===== src/rtl/regfile_pkg.sv =====
// rtl/regfile_pkg.sv - shared register file widths, zero register and arbiter state encoding
package regfile_pkg;

    localparam int ADDR_W   = 5;
    localparam int DATA_W   = 64;
    localparam int ZERO_REG = 31;

    typedef enum logic [0:0] {
        NORMAL  = 1'b0,
        STARVED = 1'b1
    } arb_state_t;

endpackage


===== src/rtl/starve_counter.sv =====
// rtl/starve_counter.sv - saturating MC refusal counter and NORMAL/STARVED state machine
module starve_counter
    import regfile_pkg::*;
#(
    parameter int MAX_WAIT = 4
) (
    input  logic clk,
    input  logic reset_n,
    input  logic mc_valid,
    input  logic refused,
    input  logic granted,
    output logic starved
);

    localparam logic [3:0] MAX_CNT = 4'(MAX_WAIT);

    arb_state_t state;
    arb_state_t state_next;
    logic [3:0] wait_cnt;
    logic [3:0] cnt_next;

    always_comb begin
        cnt_next = wait_cnt;
        if (granted || !mc_valid) begin
            cnt_next = 4'd0;
        end else if (refused && (wait_cnt < MAX_CNT)) begin
            cnt_next = wait_cnt + 4'd1;
        end
    end

    // Entering STARVED on the refusal that saturates the counter makes the
    // forced grant land in the very next cycle.
    always_comb begin
        state_next = state;
        case (state)
            NORMAL: begin
                if (refused && (cnt_next == MAX_CNT)) begin
                    state_next = STARVED;
                end
            end
            STARVED: begin
                if (granted || !mc_valid) begin
                    state_next = NORMAL;
                end
            end
            default: state_next = NORMAL;
        endcase
    end

    always_ff @(posedge clk) begin
        if (!reset_n) begin
            state    <= NORMAL;
            wait_cnt <= 4'd0;
        end else begin
            state    <= state_next;
            wait_cnt <= cnt_next;
        end
    end

    assign starved = (state == STARVED);

endmodule


===== src/rtl/regfile_write_arbiter.sv =====
// rtl/regfile_write_arbiter.sv - shares the register file write port between WB and MC
module regfile_write_arbiter #(
    parameter int DATA_W   = regfile_pkg::DATA_W,
    parameter int ADDR_W   = regfile_pkg::ADDR_W,
    parameter int MAX_WAIT = 4,
    parameter int ZERO_REG = regfile_pkg::ZERO_REG
) (
    input  logic              clk,
    input  logic              reset_n,
    input  logic              wb_valid,
    output logic              wb_ready,
    input  logic [ADDR_W-1:0] wb_addr,
    input  logic [DATA_W-1:0] wb_data,
    input  logic              mc_valid,
    output logic              mc_ready,
    input  logic [ADDR_W-1:0] mc_addr,
    input  logic [DATA_W-1:0] mc_data,
    output logic              rf_wr_ena,
    output logic [ADDR_W-1:0] rf_wr_addr,
    output logic [DATA_W-1:0] rf_wr_data,
    output logic              rf_wr_src,
    output logic              mc_starved
);

    import regfile_pkg::*;

    localparam logic [ADDR_W-1:0] ZERO_ADDR = ADDR_W'(ZERO_REG);

    logic              starved;
    logic              grant_mc;
    logic              grant_wb;
    logic              any_grant;
    logic [ADDR_W-1:0] sel_addr;
    logic [DATA_W-1:0] sel_data;

    // MC wins on a matching address because it is the older instruction.
    always_comb begin
        grant_mc  = reset_n && mc_valid && (!wb_valid || starved || (mc_addr == wb_addr));
        grant_wb  = reset_n && wb_valid && !grant_mc;
        any_grant = grant_mc || grant_wb;
        sel_addr  = grant_mc ? mc_addr : wb_addr;
        sel_data  = grant_mc ? mc_data : wb_data;
    end

    assign wb_ready   = grant_wb;
    assign mc_ready   = grant_mc;
    assign mc_starved = starved;

    starve_counter #(
        .MAX_WAIT (MAX_WAIT)
    ) u_starve_counter (
        .clk      (clk),
        .reset_n  (reset_n),
        .mc_valid (mc_valid),
        .refused  (mc_valid && !grant_mc),
        .granted  (grant_mc),
        .starved  (starved)
    );

    // Zero-register writes complete the handshake but never assert the enable.
    always_ff @(posedge clk) begin
        if (!reset_n) begin
            rf_wr_ena  <= 1'b0;
            rf_wr_addr <= '0;
            rf_wr_data <= '0;
            rf_wr_src  <= 1'b0;
        end else begin
            rf_wr_ena <= any_grant && (sel_addr != ZERO_ADDR);
            if (any_grant) begin
                rf_wr_addr <= sel_addr;
                rf_wr_data <= sel_data;
                rf_wr_src  <= grant_mc;
            end
        end
    end

endmodule


===== config.mk =====
export PLATFORM = asap7
export DESIGN_NAME = regfile_write_arbiter
export DESIGN_NICKNAME = d
export VERILOG_FILES = /design/src/rtl/regfile_pkg.sv /design/src/rtl/starve_counter.sv /design/src/rtl/regfile_write_arbiter.sv
export SDC_FILE = /design/constraint.sdc
export NUM_CORES = 1
export LEC_CHECK = 0
export CORE_MARGIN = 1.5
export CORE_UTILIZATION = 53
export CORNER = BC
export DETAILED_ROUTE_END_ITERATION = 6
export DONT_BUFFER_PORTS = 1
export PLACE_DENSITY = 0.76
export SETUP_SLACK_MARGIN = 10.0
export SLEW_MARGIN = 15
export SYNTH_ARGS = -nofsm -noshare
export SYNTH_HDL_FRONTEND = slang
export SYNTH_SLANG_ARGS = --single-unit

===== constraint.sdc =====
# times in ps, capacitances in fF
create_clock -name clk -period 160 [get_ports clk]
set_clock_uncertainty 5 [all_clocks]
set_input_delay 16 -clock clk [delete_from_list [all_inputs] [get_ports clk]]
set_output_delay 16 -clock clk [all_outputs]
set_load 5 [all_outputs]

==> results of run 1 <==
[registers in the layout, indices dropped and copies added, names as in the netlist]
signal / flops
rf_wr_addr: 5
u_starve_counter.starved: 1
u_starve_counter.wait_cnt: 4
rf_wr_data: 64
rf_wr_ena: 1
rf_wr_src: 1
[through the flow]
step	worst slack, ps	util
6_report	-12.1	0.702
5_1_grt	-18.2	0.702
4_1_cts	-13.2	0.646
3_5_place_dp	-14.3	0.547
3_3_place_gp	-13.9	0.547
2_1_floorplan	-14.2	-
[layout by cell type (no fill, tap or decap), drive strengths merged]
master,synthesis,final
AND2,5,5
AND3,4,4
AND4,3,3
AO21,141,141
AO221,1,1
AOI21,1,1
BUF,52,249
DFFHQN,76,76
INV,75,78
NAND2,2,2
NOR2,71,71
OA21,1,1
OA211,70,70
OAI21,1,1
OR2,70,70
OR3,2,2
OR5,1,1
XOR2,6,6
[worst reg2reg max path, stage by stage, from the launching register on]
cell and delay [ps]:
DFFHQNx1 41, AND2x4 19, BUFx3 21, BUFx12f 20, AO21x1 27, OA211x2 26
[worst max-delay path by stage]
stage / start / end / slack (ps)
final: u_starve_counter.starved$_SDFF_PN0_ / mc_ready / -12
after global routing: u_starve_counter.starved$_SDFF_PN0_ / mc_ready / -18
after CTS: u_starve_counter.starved$_SDFF_PN0_ / mc_ready / -13
after detailed placement: mc_addr[1] / rf_wr_data[13]$_SDFFE_PN0P_ / -14
after global placement: mc_addr[1] / rf_wr_data[11]$_SDFFE_PN0P_ / -14
after floorplan: mc_addr[1] / rf_wr_data[22]$_SDFFE_PN0P_ / -14
[cell type report]
type	instances	area, µm²
multi-input cells	379	36.0
fillers	529	35.7
flip-flops and latches	76	22.2
repair buffers	236	18.5
inverters	75	3.28
well taps	80	2.33
clock buffers	13	1.37
clock inverters	3	0.248
[timing repair]
item	CTS	global route
hold buffers	130	85
endpoints found under the setup margin	21	72
hold endpoints to repair	76	70
gates cloned	0	2
gates resized for setup	8	8
setup buffers	4	0
pin swaps	1	1
[metal layers]
layer / part of all wire / vias up / track usage
M4: 0.16 / 139 / 0.0531
M2: 0.31 / 3054 / 0.215
M3: 0.45 / 639 / 0.184
M5: 0.078 / 0 / 0.0597
M7: 0 / - / 0
M1: - / 2314 / -
M6: 0 / 0 / 0
[power by group through the flow]
stage	sequential, mW	combinational (mW)	clock [mW]
4_1_cts	0.811	0.463	0.475
3_5_place_dp	0.835	0.355	0
6_report	0.812	0.526	0.475
3_3_place_gp	0.835	0.354	0
5_1_grt	0.814	0.543	0.496
2_1_floorplan	0.832	0.372	0
[logic make-up after synthesis]
kind of cell | Yosys count
xor+xnor | 6
simple gates | 158
buf+inv | 127
compound gates | 215
flops | 76
==> flow_summary_export.csv, run 1 <==
group,metric,value,unit
detailed_routing,dr_wl_m3,879,µm
yosys,synthTopCellsByCount,"AO21x1, DFFHQNx1, INVx1",
critical_path,r2r_end,"rf_wr_data[46]$_SDFFE_PN0P_",
detailed_routing,wire_per_inst,2.27,µm
power,seq_power_share,0.448,
place,numPortBuffers,0,
worst_hold_path,min_path_type,"in2reg",
yosys,synth_ff_type,"DFFHQNx1",
critical_path,crit_top_cell,"BUFx6f",
detailed_routing,vias_per_cell,7.13,
final_layout,fin_area,83.9,µm²
timing,post-route-period-util,1.08,
timing,relSlewSlack,0.495,
run_status,violations,"negative setup slack",
cts,cts_tree,"built",
timing,tightestPinTransition,162,ps
timing,fin_ws,-12.1,ps
yosys,ys_types,20,
detailed_routing,initialDrtViolationCount,164,
yosys,synth.top_cell.area_share,0.340,
yosys,yosysMostFrequentCell,"AO21x1",
timing,setup_violations,2,
run_status,status,"complete, but fails checks",
grt,first_global_vias,5341,
critical_path,crit_buf_inv,2,
final_layout,num_antenna_cells,0,
final_layout,layout-drive-gt1-share,0.519,
critical_path,crit_path_end_kind,"output port",
worst_hold_path,min_path_cells,4,
power,powerDensity,21600,nW/µm²
yosys,yosys_register_bits,76,
run,drv_cap,0,
critical_path,arrival,151,ps
timing,hold_ws,1.47,ps
critical_path,slowest_stage,"DFFHQNx1",
grt,grt_max_degree,141,
critical_path,cp_max_fo,4,
critical_path,path_cells,"AND2x4 -> AOI21x1 -> BUFx6f -> BUFx6f",
yosys,synth-simple-area-share,0.213,
grt,grt.overflow.total,0,
cts,cts_buffers,9,
detailed_routing,drc,0,
yosys,synth_compound_area_frac,0.322,
timing,fin_crit,172,ps
yosys,synthesis.nets,724,
critical_path,cp_data_required_time,139,ps
detailed_routing,antenna_left,0,
detailed_routing,drt_pass1_iterations,4,
critical_path,crit_type,"reg2out",
power,switchingPower,0.549,mW
yosys,avgSynthCellArea,0.112,µm²
timing,rsz0062_at_grt,"yes",
power,total_power,1.81,mW
floorplan,core,120,µm²
place,place_congestion,0.553,
yosys,synth_area,65.2,µm²
cts,cts.sinks,76,
power,internal_power,1.26,mW
cts,cts.clk_slew.worst_paths,18,ps
final_layout,final_cells,862,
detailed_routing,dr_wl_m4,315,µm
place,dpl_cell_area,65.3,µm²
timing,hold_viol,0,
floorplan,die-area,199,µm²
yosys,yosys_warnings,1,
yosys,syn_inst,582,
place,place_inst,625,
floorplan,pin_count,216,
final_layout,final_nets,919,
place,place_hpwl,1.16,mm
cts,clk_latency,47,ps
detailed_routing,num_vias,6146,
power,leakagePower,53.2,nW
cts,root_buffer,"BUFx4",
detailed_routing,routed_wl,1.95,mm
cts,clockBufferDepth,2,
critical_path,max_stage_delay,41,ps
floorplan,die_w,14.1,µm
cts,cts_max_level,3,
worst_hold_path,min_to,"rf_wr_ena$_SDFF_PN0_",
final_layout,area_growth,28.6,%
power,share_comb_of_total_power,0.290,
timing,finalSetupTns,-23.9,ps
yosys,yosysSeqAreaShare,0.340,
grt,grt_pass1_wl,2.63,mm
floorplan,rows,40,
floorplan,die_height,14.1,µm
power,switching_share,0.303,
worst_hold_path,min_from,"wb_addr[4]",
yosys,yosys.area.top_type,"DFFHQNx1",
critical_path,r2r_start,"u_starve_counter.starved$_SDFF_PN0_",
power,ir_worst_vdd,0.0119,V
yosys,synth-adder-area-share,0,
critical_path,crit_cells,4,
power,pwr-share-clk,0.262,
yosys,synth_area_leaders,"DFFHQNx1, AO21x1, OA211x2",
critical_path,critPathLaunchType,"flip-flop",
timing,fmax,5810,MHz
detailed_routing,wl_m2,606,µm
yosys,synth_comb_area_leader,"compound AO/OA/AOI/OAI gates",
timing,slew_violations,0,
grt,grtUsageTotal,0.103,
critical_path,worst-r2r-cell-count,5,
yosys,synth_xor_xnor_area_share,0.0147,
floorplan,initial_core_util,0.546,
critical_path,path_delay_family,"flip-flops",
critical_path,reg2reg_slack,1,ps
yosys,async_reset_ff_frac,0,
Note: power is estimated with default switching activity, not from simulation.
==> inputs of run 2 (changes only) <==
ABC_CLOCK_PERIOD_IN_PS = 160   (was unset)
CTS_CLUSTER_DIAMETER = 20   (was unset)
PLACE_DENSITY = 0.71   (was 0.76)
==> run 2 against run 1 <==
The flow finishes with violations (negative hold slack, negative setup slack). Combinational power grew 4%. First-iteration DRC count shrank 32%. Die area is the same. Routed wire length grew 0.51%. Critical path depth is the same. Clock power grew 6.9%. Cell count grew 0.35%. Sequential share of layout area shrank 0.54 points. Utilization grew 1.5 points. Critical endpoint unchanged. Highest routed layer unchanged.
==> flow_summary_export.csv, run 2 (same netlist as run 1, synthesis figures left out) <==
group,metric,value,unit
place,place_congestion,0.553,
final_layout,layout-drive-gt1-share,0.521,
cts,clockBufferDepth,2,
cts,cts_tree,"built",
place,place_hpwl,1.15,mm
grt,grtUsageTotal,0.102,
floorplan,die-area,199,µm²
timing,rsz0062_at_grt,"yes",
timing,tightestPinTransition,296,ps
critical_path,cp_max_fo,4,
detailed_routing,vias_per_cell,7.14,
power,seq_power_share,0.436,
timing,hold_viol,1,
grt,grt_max_degree,141,
place,place_inst,625,
timing,hold_ws,-1.64,ps
final_layout,num_antenna_cells,0,
floorplan,pin_count,216,
critical_path,critPathLaunchType,"flip-flop",
floorplan,die_height,14.1,µm
timing,post-route-period-util,1.09,
critical_path,r2r_start,"u_starve_counter.starved$_SDFF_PN0_",
power,switchingPower,0.532,mW
power,pwr-share-clk,0.272,
power,total_power,1.87,mW
place,numPortBuffers,0,
final_layout,fin_area,85.6,µm²
power,switching_share,0.285,
final_layout,largest_reg_flops,64,
detailed_routing,drc,0,
final_layout,top_regs,"rf_wr_data: 64 flops, rf_wr_addr: 5 flops, u_starve_counter.wait_cnt: 4 flops",
cts,root_buffer,"BUFx4",
critical_path,path_cells,"AND2x4 -> AOI21x1 -> BUFx10 -> BUFx6f",
timing,fin_ws,-14.2,ps
detailed_routing,initialDrtViolationCount,111,
floorplan,die_w,14.1,µm
cts,cts.sinks,76,
detailed_routing,routed_wl,1.96,mm
power,ir_worst_vdd,0.0131,V
timing,finalSetupTns,-56.2,ps
critical_path,cp_data_required_time,139,ps
cts,cts_max_level,3,
timing,slew_violations,0,
timing,setup_violations,7,
critical_path,crit_path_end_kind,"output port",
place,dpl_cell_area,65.4,µm²
grt,grt.overflow.total,0,
floorplan,initial_core_util,0.546,
cts,cts_buffers,9,
critical_path,worstSetupStartpoint,"u_starve_counter.starved$_SDFF_PN0_",
timing,fmax,5740,MHz
critical_path,max_stage_delay,41,ps
critical_path,arrival,153,ps
worst_hold_path,min_path_type,"in2reg",
detailed_routing,drt_pass1_iterations,4,
timing,fin_crit,174,ps
cts,clk_latency,47,ps
final_layout,final_cells,865,
detailed_routing,antenna_left,0,
floorplan,core,120,µm²
power,internal_power,1.33,mW
power,powerDensity,21800,nW/µm²
final_layout,mostFrequentLayoutCell,"BUFx2",
timing,relSlewSlack,0.0762,
run_status,violations,"negative hold slack, negative setup slack",
final_layout,final_nets,923,
place,dp_slack,-14.1,ps
floorplan,rows,40,
critical_path,crit_type,"reg2out",
grt,grt_pass1_wl,2.60,mm
cts,cts.clk_slew.worst_paths,17,ps
power,leakagePower,55.2,nW
power,share_comb_of_total_power,0.292,
final_layout,nFillCells,547,
detailed_routing,wire_per_inst,2.27,µm
grt,first_global_vias,5198,
critical_path,slowest_stage,"DFFHQNx1",
run_status,status,"complete, but fails checks",
final_layout,regMostFlops,"rf_wr_data",
detailed_routing,num_vias,6177,
final_layout,layout_common_cells,"BUFx2, AO21x1, DFFHQNx1, INVx1",
worst_hold_path,min_from,"wb_valid",
final_layout,area_growth,31.2,%
run,drv_cap,0,
## run 2: cell types whose count changed in the layout (fill, tap and decap cells not counted)
| cell | before | now |
|---|---|---|
| BUFx3 | 9 | 7 |
| INVx5 | 1 | 0 |
| INVx3 | 2 | 0 |
| BUFx10 | 0 | 1 |
| BUFx12 | 1 | 2 |
| BUFx2 | 218 | 214 |
| BUFx4f | 1 | 2 |
| BUFx6f | 8 | 12 |
| BUFx12f | 3 | 8 |
## run 2: stage by stage
step	util	hold WS [ps]
floorplan	-	20.8
global placement	0.547	22.1
detailed placement	0.547	22.7
CTS	0.647	-25.3
global route	0.716	-0.273
finish	0.716	-1.64
## run 2: final timing paths
check	endpoint	depth (start not counted)	slack, ps
max	mc_ready	4	-14
min	rf_wr_src$_SDFFE_PN0P_	4	-2
max reg2reg	rf_wr_data[10]$_SDFFE_PN0P_	7	-7
min reg2reg	u_starve_counter.wait_cnt[3]$_SDFF_PN0_	2	45
## run 2: power by group through the flow
| stage | registers [mW] | logic, mW | clock network, mW |
|---|---|---|---|
| floorplan | 0.832 | 0.372 | 0 |
| global placement | 0.835 | 0.354 | 0 |
| detailed placement | 0.835 | 0.355 | 0 |
| CTS | 0.812 | 0.463 | 0.510 |
| global route | 0.815 | 0.560 | 0.530 |
| finish | 0.813 | 0.545 | 0.508 |
## run 2: layout make-up
class | count | area (µm²) | share of cell area
timing repair buffer | 240 | 20.1 | 0.235
tap | 80 | 2.33 | 0.0272
inverter | 75 | 3.28 | 0.0383
multi-input combinational | 379 | 36.0 | 0.420
sequential | 76 | 22.2 | 0.259
clock buffer | 15 | 1.76 | 0.0206
## run 2: what timing repair did
action,CTS,global route
pin swaps,1,2
setup endpoints to repair,2,71
gates cloned,1,7
gates resized for setup,9,30
hold buffers,130,82
endpoints found under the hold margin,76,66
setup buffers,3,3
## run 2: metal layers
metal / up-vias / wire length (µm) / global-route usage
M3: 602 / 872 / 0.178
M1: 2321 / - / -
M6: 0 / 0 / 0
M5: 0 / 161 / 0.0564
M2: 3107 / 655 / 0.220
M4: 147 / 274 / 0.0509
M7: - / 0 / 0
## run 2: worst max-delay path: cells and delay by family (launching register included)
kind | cells | cell delay [ps]
flops | 1 | 41
buf+inv | 2 | 34
simple gates | 1 | 19
compound gates | 1 | 11
==> inputs of run 3 (changes only) <==
SYNTH_HIERARCHICAL = 1   (was unset)
SYNTH_MINIMUM_KEEP_SIZE = 0   (was unset)
==> run 3 against run 2 <==
The run still ends with negative hold slack, negative setup slack unresolved. Die area rose by 6.1%. Global-route usage barely moved. Clock power fell by 3%. Routed wire length rose by 10%. Sequential share of layout area shrank 3.3 points. Largest cell class unchanged. Cell count is 3.4% higher. Register-to-register slack got worse by 32 ps. Via count up 5.3%. Setup slack lost 35 ps. Cell area is 14% higher.
==> flow_summary_export.csv, run 3 <==
group,metric,value,unit
run,drv_cap,0,
detailed_routing,antenna_left,0,
critical_path,cp_data_required_time,139,ps
grt,grt_pass1_wl,2.74,mm
critical_path,arrival,188,ps
critical_path,worstSetupStartpoint,"u_starve_counter/starved$_SDFF_PN0_",
final_layout,mostFrequentLayoutCell,"BUFx2",
power,share_comb_of_total_power,0.319,
critical_path,slowest_stage,"DFFHQNx1",
final_layout,top_regs,"rf_wr_data: 64 flops, rf_wr_addr: 5 flops, u_starve_counter/wait_cnt: 4 flops",
detailed_routing,drt_pass1_iterations,4,
detailed_routing,routed_wl,2.17,mm
power,leakagePower,58.8,nW
power,switchingPower,0.569,mW
timing,hold_ws,-2.91,ps
timing,hold_viol,5,
yosys,yosys_warnings,33,
yosys,synthTopCellsByCount,"INVx1, AO21x1, DFFHQNx1",
floorplan,die_height,14.5,µm
yosys,yosysSeqAreaShare,0.315,
run_status,violations,"negative hold slack, negative setup slack",
grt,first_global_vias,5248,
critical_path,r2r_start,"u_starve_counter/starved$_SDFF_PN0_",
timing,relSlewSlack,0.270,
cts,cts_buffers,9,
final_layout,utilization,0.751,
cts,root_buffer,"BUFx4",
timing,rsz0062_at_grt,"yes",
critical_path,critPathLaunchType,"flip-flop",
worst_hold_path,min_path_cells,3,
critical_path,cp_max_fo,3,
yosys,syn_inst,529,
final_layout,regMostFlops,"rf_wr_data",
yosys,synth_ff_type,"DFFHQNx1",
timing,tightestPinTransition,234,ps
floorplan,core,130,µm²
place,numPortBuffers,0,
final_layout,num_antenna_cells,0,
yosys,avgSynthCellArea,0.133,µm²
cts,cts.clk_slew.worst_paths,19,ps
place,place_congestion,0.559,
critical_path,crit_buf_inv,5,
timing,fin_crit,209,ps
critical_path,reg2reg_slack,-39,ps
critical_path,crit_path_end_kind,"output port",
critical_path,crit_type,"reg2out",
yosys,yosys_register_bits,76,
timing,slew_violations,0,
yosys,ys_types,25,
grt,grt.overflow.total,0,
detailed_routing,wire_per_inst,2.43,µm
yosys,yosys.area.top_type,"DFFHQNx1",
power,powerDensity,19600,nW/µm²
grt,grt_max_degree,142,
yosys,yosysMostFrequentCell,"INVx1",
detailed_routing,num_vias,6507,
detailed_routing,vias_per_cell,7.28,
timing,finalSetupTns,-1983,ps
yosys,synthesis.nets,671,
critical_path,endpoint,"wb_ready",
cts,cts_tree,"built",
power,internal_power,1.35,mW
detailed_routing,drc,0,
floorplan,pin_count,216,
critical_path,path_delay_family,"buffers and inverters",
final_layout,layout-drive-gt1-share,0.609,
critical_path,r2r_end,"u_starve_counter/starved$_SDFF_PN0_",
final_layout,largest_reg_flops,64,
critical_path,path_cells,"INVx2 -> INVx2 -> AND2x4 -> AOI21x1 -> BUFx3 -> BUFx6f -> NOR2x2 -> BUFx6f",
place,place_hpwl,1.21,mm
cts,clockBufferDepth,2,
yosys,async_reset_ff_frac,0,
power,seq_power_share,0.424,
critical_path,worst-r2r-cell-count,10,
timing,setup_violations,78,
timing,post-route-period-util,1.31,
floorplan,initial_core_util,0.539,
power,switching_share,0.297,
grt,grtUsageTotal,0.102,
yosys,synth.top_cell.area_share,0.315,
floorplan,die-area,211,µm²
final_layout,final_nets,947,
power,ir_worst_vdd,0.00826,V
final_layout,area_growth,39.4,%
critical_path,max_stage_delay,42,ps
worst_hold_path,min_path_type,"in2reg",
yosys,synth_area_leaders,"DFFHQNx1, AO211x2, OA211x2",
cts,cts_max_level,3,
final_layout,layout_common_cells,"BUFx2, INVx1, AO21x1, DFFHQNx1, OA211x2",
critical_path,crit_cells,8,
cts,cts.sinks,76,
floorplan,rows,42,
power,pwr-share-clk,0.257,
yosys,synth_area,70.3,µm²
floorplan,die_w,14.5,µm
detailed_routing,initialDrtViolationCount,129,
timing,fmax,4790,MHz
timing,fin_ws,-48.9,ps
cts,clk_latency,47,ps
run_status,status,"complete, but fails checks",
-- run 3: changes by cell type in the layout (fill, tap and decap cells not counted), sizes merged, moves of 2 or more --
cell / change
OR3: -2
AND2: -2
AOI21: +2
INV: +7
BUF: +81
AO21: -64
NAND2: +2
OR2: -66
AO211: +63
-- run 3: logic make-up (layout without fill, tap and decap cells) --
logic type	after synthesis	count (layout)	share of synthesized area
AOI/OAI and AO/OA	218	218	0.435
xor gates and xnor gates	6	6	0.0137
buffers and inverters	137	418	0.119
DFF	76	76	0.315
and+or+nand+nor	92	92	0.117
-- run 3: power by group through the flow --
stage / clock, mW / sequential, mW / combinational, mW
3_3_place_gp: 0 / 0.835 / 0.361
4_1_cts: 0.493 / 0.812 / 0.499
2_1_floorplan: 0 / 0.832 / 0.377
6_report: 0.493 / 0.813 / 0.611
5_1_grt: 0.513 / 0.815 / 0.628
3_5_place_dp: 0 / 0.835 / 0.363
-- run 3: how the worst min path moves through the flow --
stage           startpoint                                 endpoint  slack (ps)
6_report       mc_data[63]              rf_wr_data[63]$_SDFFE_PN0P_          -3
5_1_grt        mc_data[63]              rf_wr_data[63]$_SDFFE_PN0P_          -4
4_1_cts           mc_valid  u_starve_counter/wait_cnt[0]$_SDFF_PN0_         -22
3_5_place_dp       reset_n  u_starve_counter/wait_cnt[3]$_SDFF_PN0_          20
3_3_place_gp       reset_n  u_starve_counter/wait_cnt[3]$_SDFF_PN0_          19
2_1_floorplan      reset_n  u_starve_counter/wait_cnt[3]$_SDFF_PN0_          11
-- run 3: worst register-to-register path, stage by stage, from the launching register on --
cell and delay, ps:
DFFHQNx1 43, INVx2 9, INVx2 7, AND2x4 14, AOI21x1 10, BUFx3 17
NOR2x2 9, AND3x4 22, XNOR2x2 27, AOI21x1 9, AO32x2 21
-- run 3: metal layers --
layer / vias to the layer above / share of wire / wire [µm] / global-route usage
M7: - / 0 / 0 / 0
M6: 0 / 0 / 0 / 0
M5: 0 / 0.080 / 174 / 0.0594
M4: 160 / 0.13 / 278 / 0.0475
M3: 597 / 0.48 / 1040 / 0.195
M2: 3374 / 0.31 / 679 / 0.201
M1: 2376 / - / - / -
-- run 3: timing repair --
action / 4_1_cts / 5_1_grt
endpoints found under the hold margin: 76 / 75
resized for setup: 58 / 15
cloned: 8 / 1
hold buffers: 124 / 150
setup buffers: 10 / 4
setup endpoints to repair: 78 / 79
pin swaps: 42 / 13
-- run 3: area by class of cell --
class	count	area, µm²
Fill cell	466	32.4
Multi-Input combinational cell	316	40.1
Inverter	82	3.65
Timing Repair Buffer	320	27.9
Sequential cell	76	22.2
Clock buffer	16	1.72
Tap cell	84	2.45
-- run 3: metrics by stage --
step	instance area, µm²	hold WS, ps	total power [mW]	cells	setup WS (ps)
after floorplan	70.5	11.0	1.21	529	-79.2
after global placement	71.1	19.1	1.20	583	-32.6
after detailed placement	71.1	20.2	1.20	583	-35.5
after CTS	86.2	-22.4	1.80	741	-44.1
after global routing	98.0	-4.20	1.96	894	-54.3
final	98.0	-2.91	1.92	894	-48.9
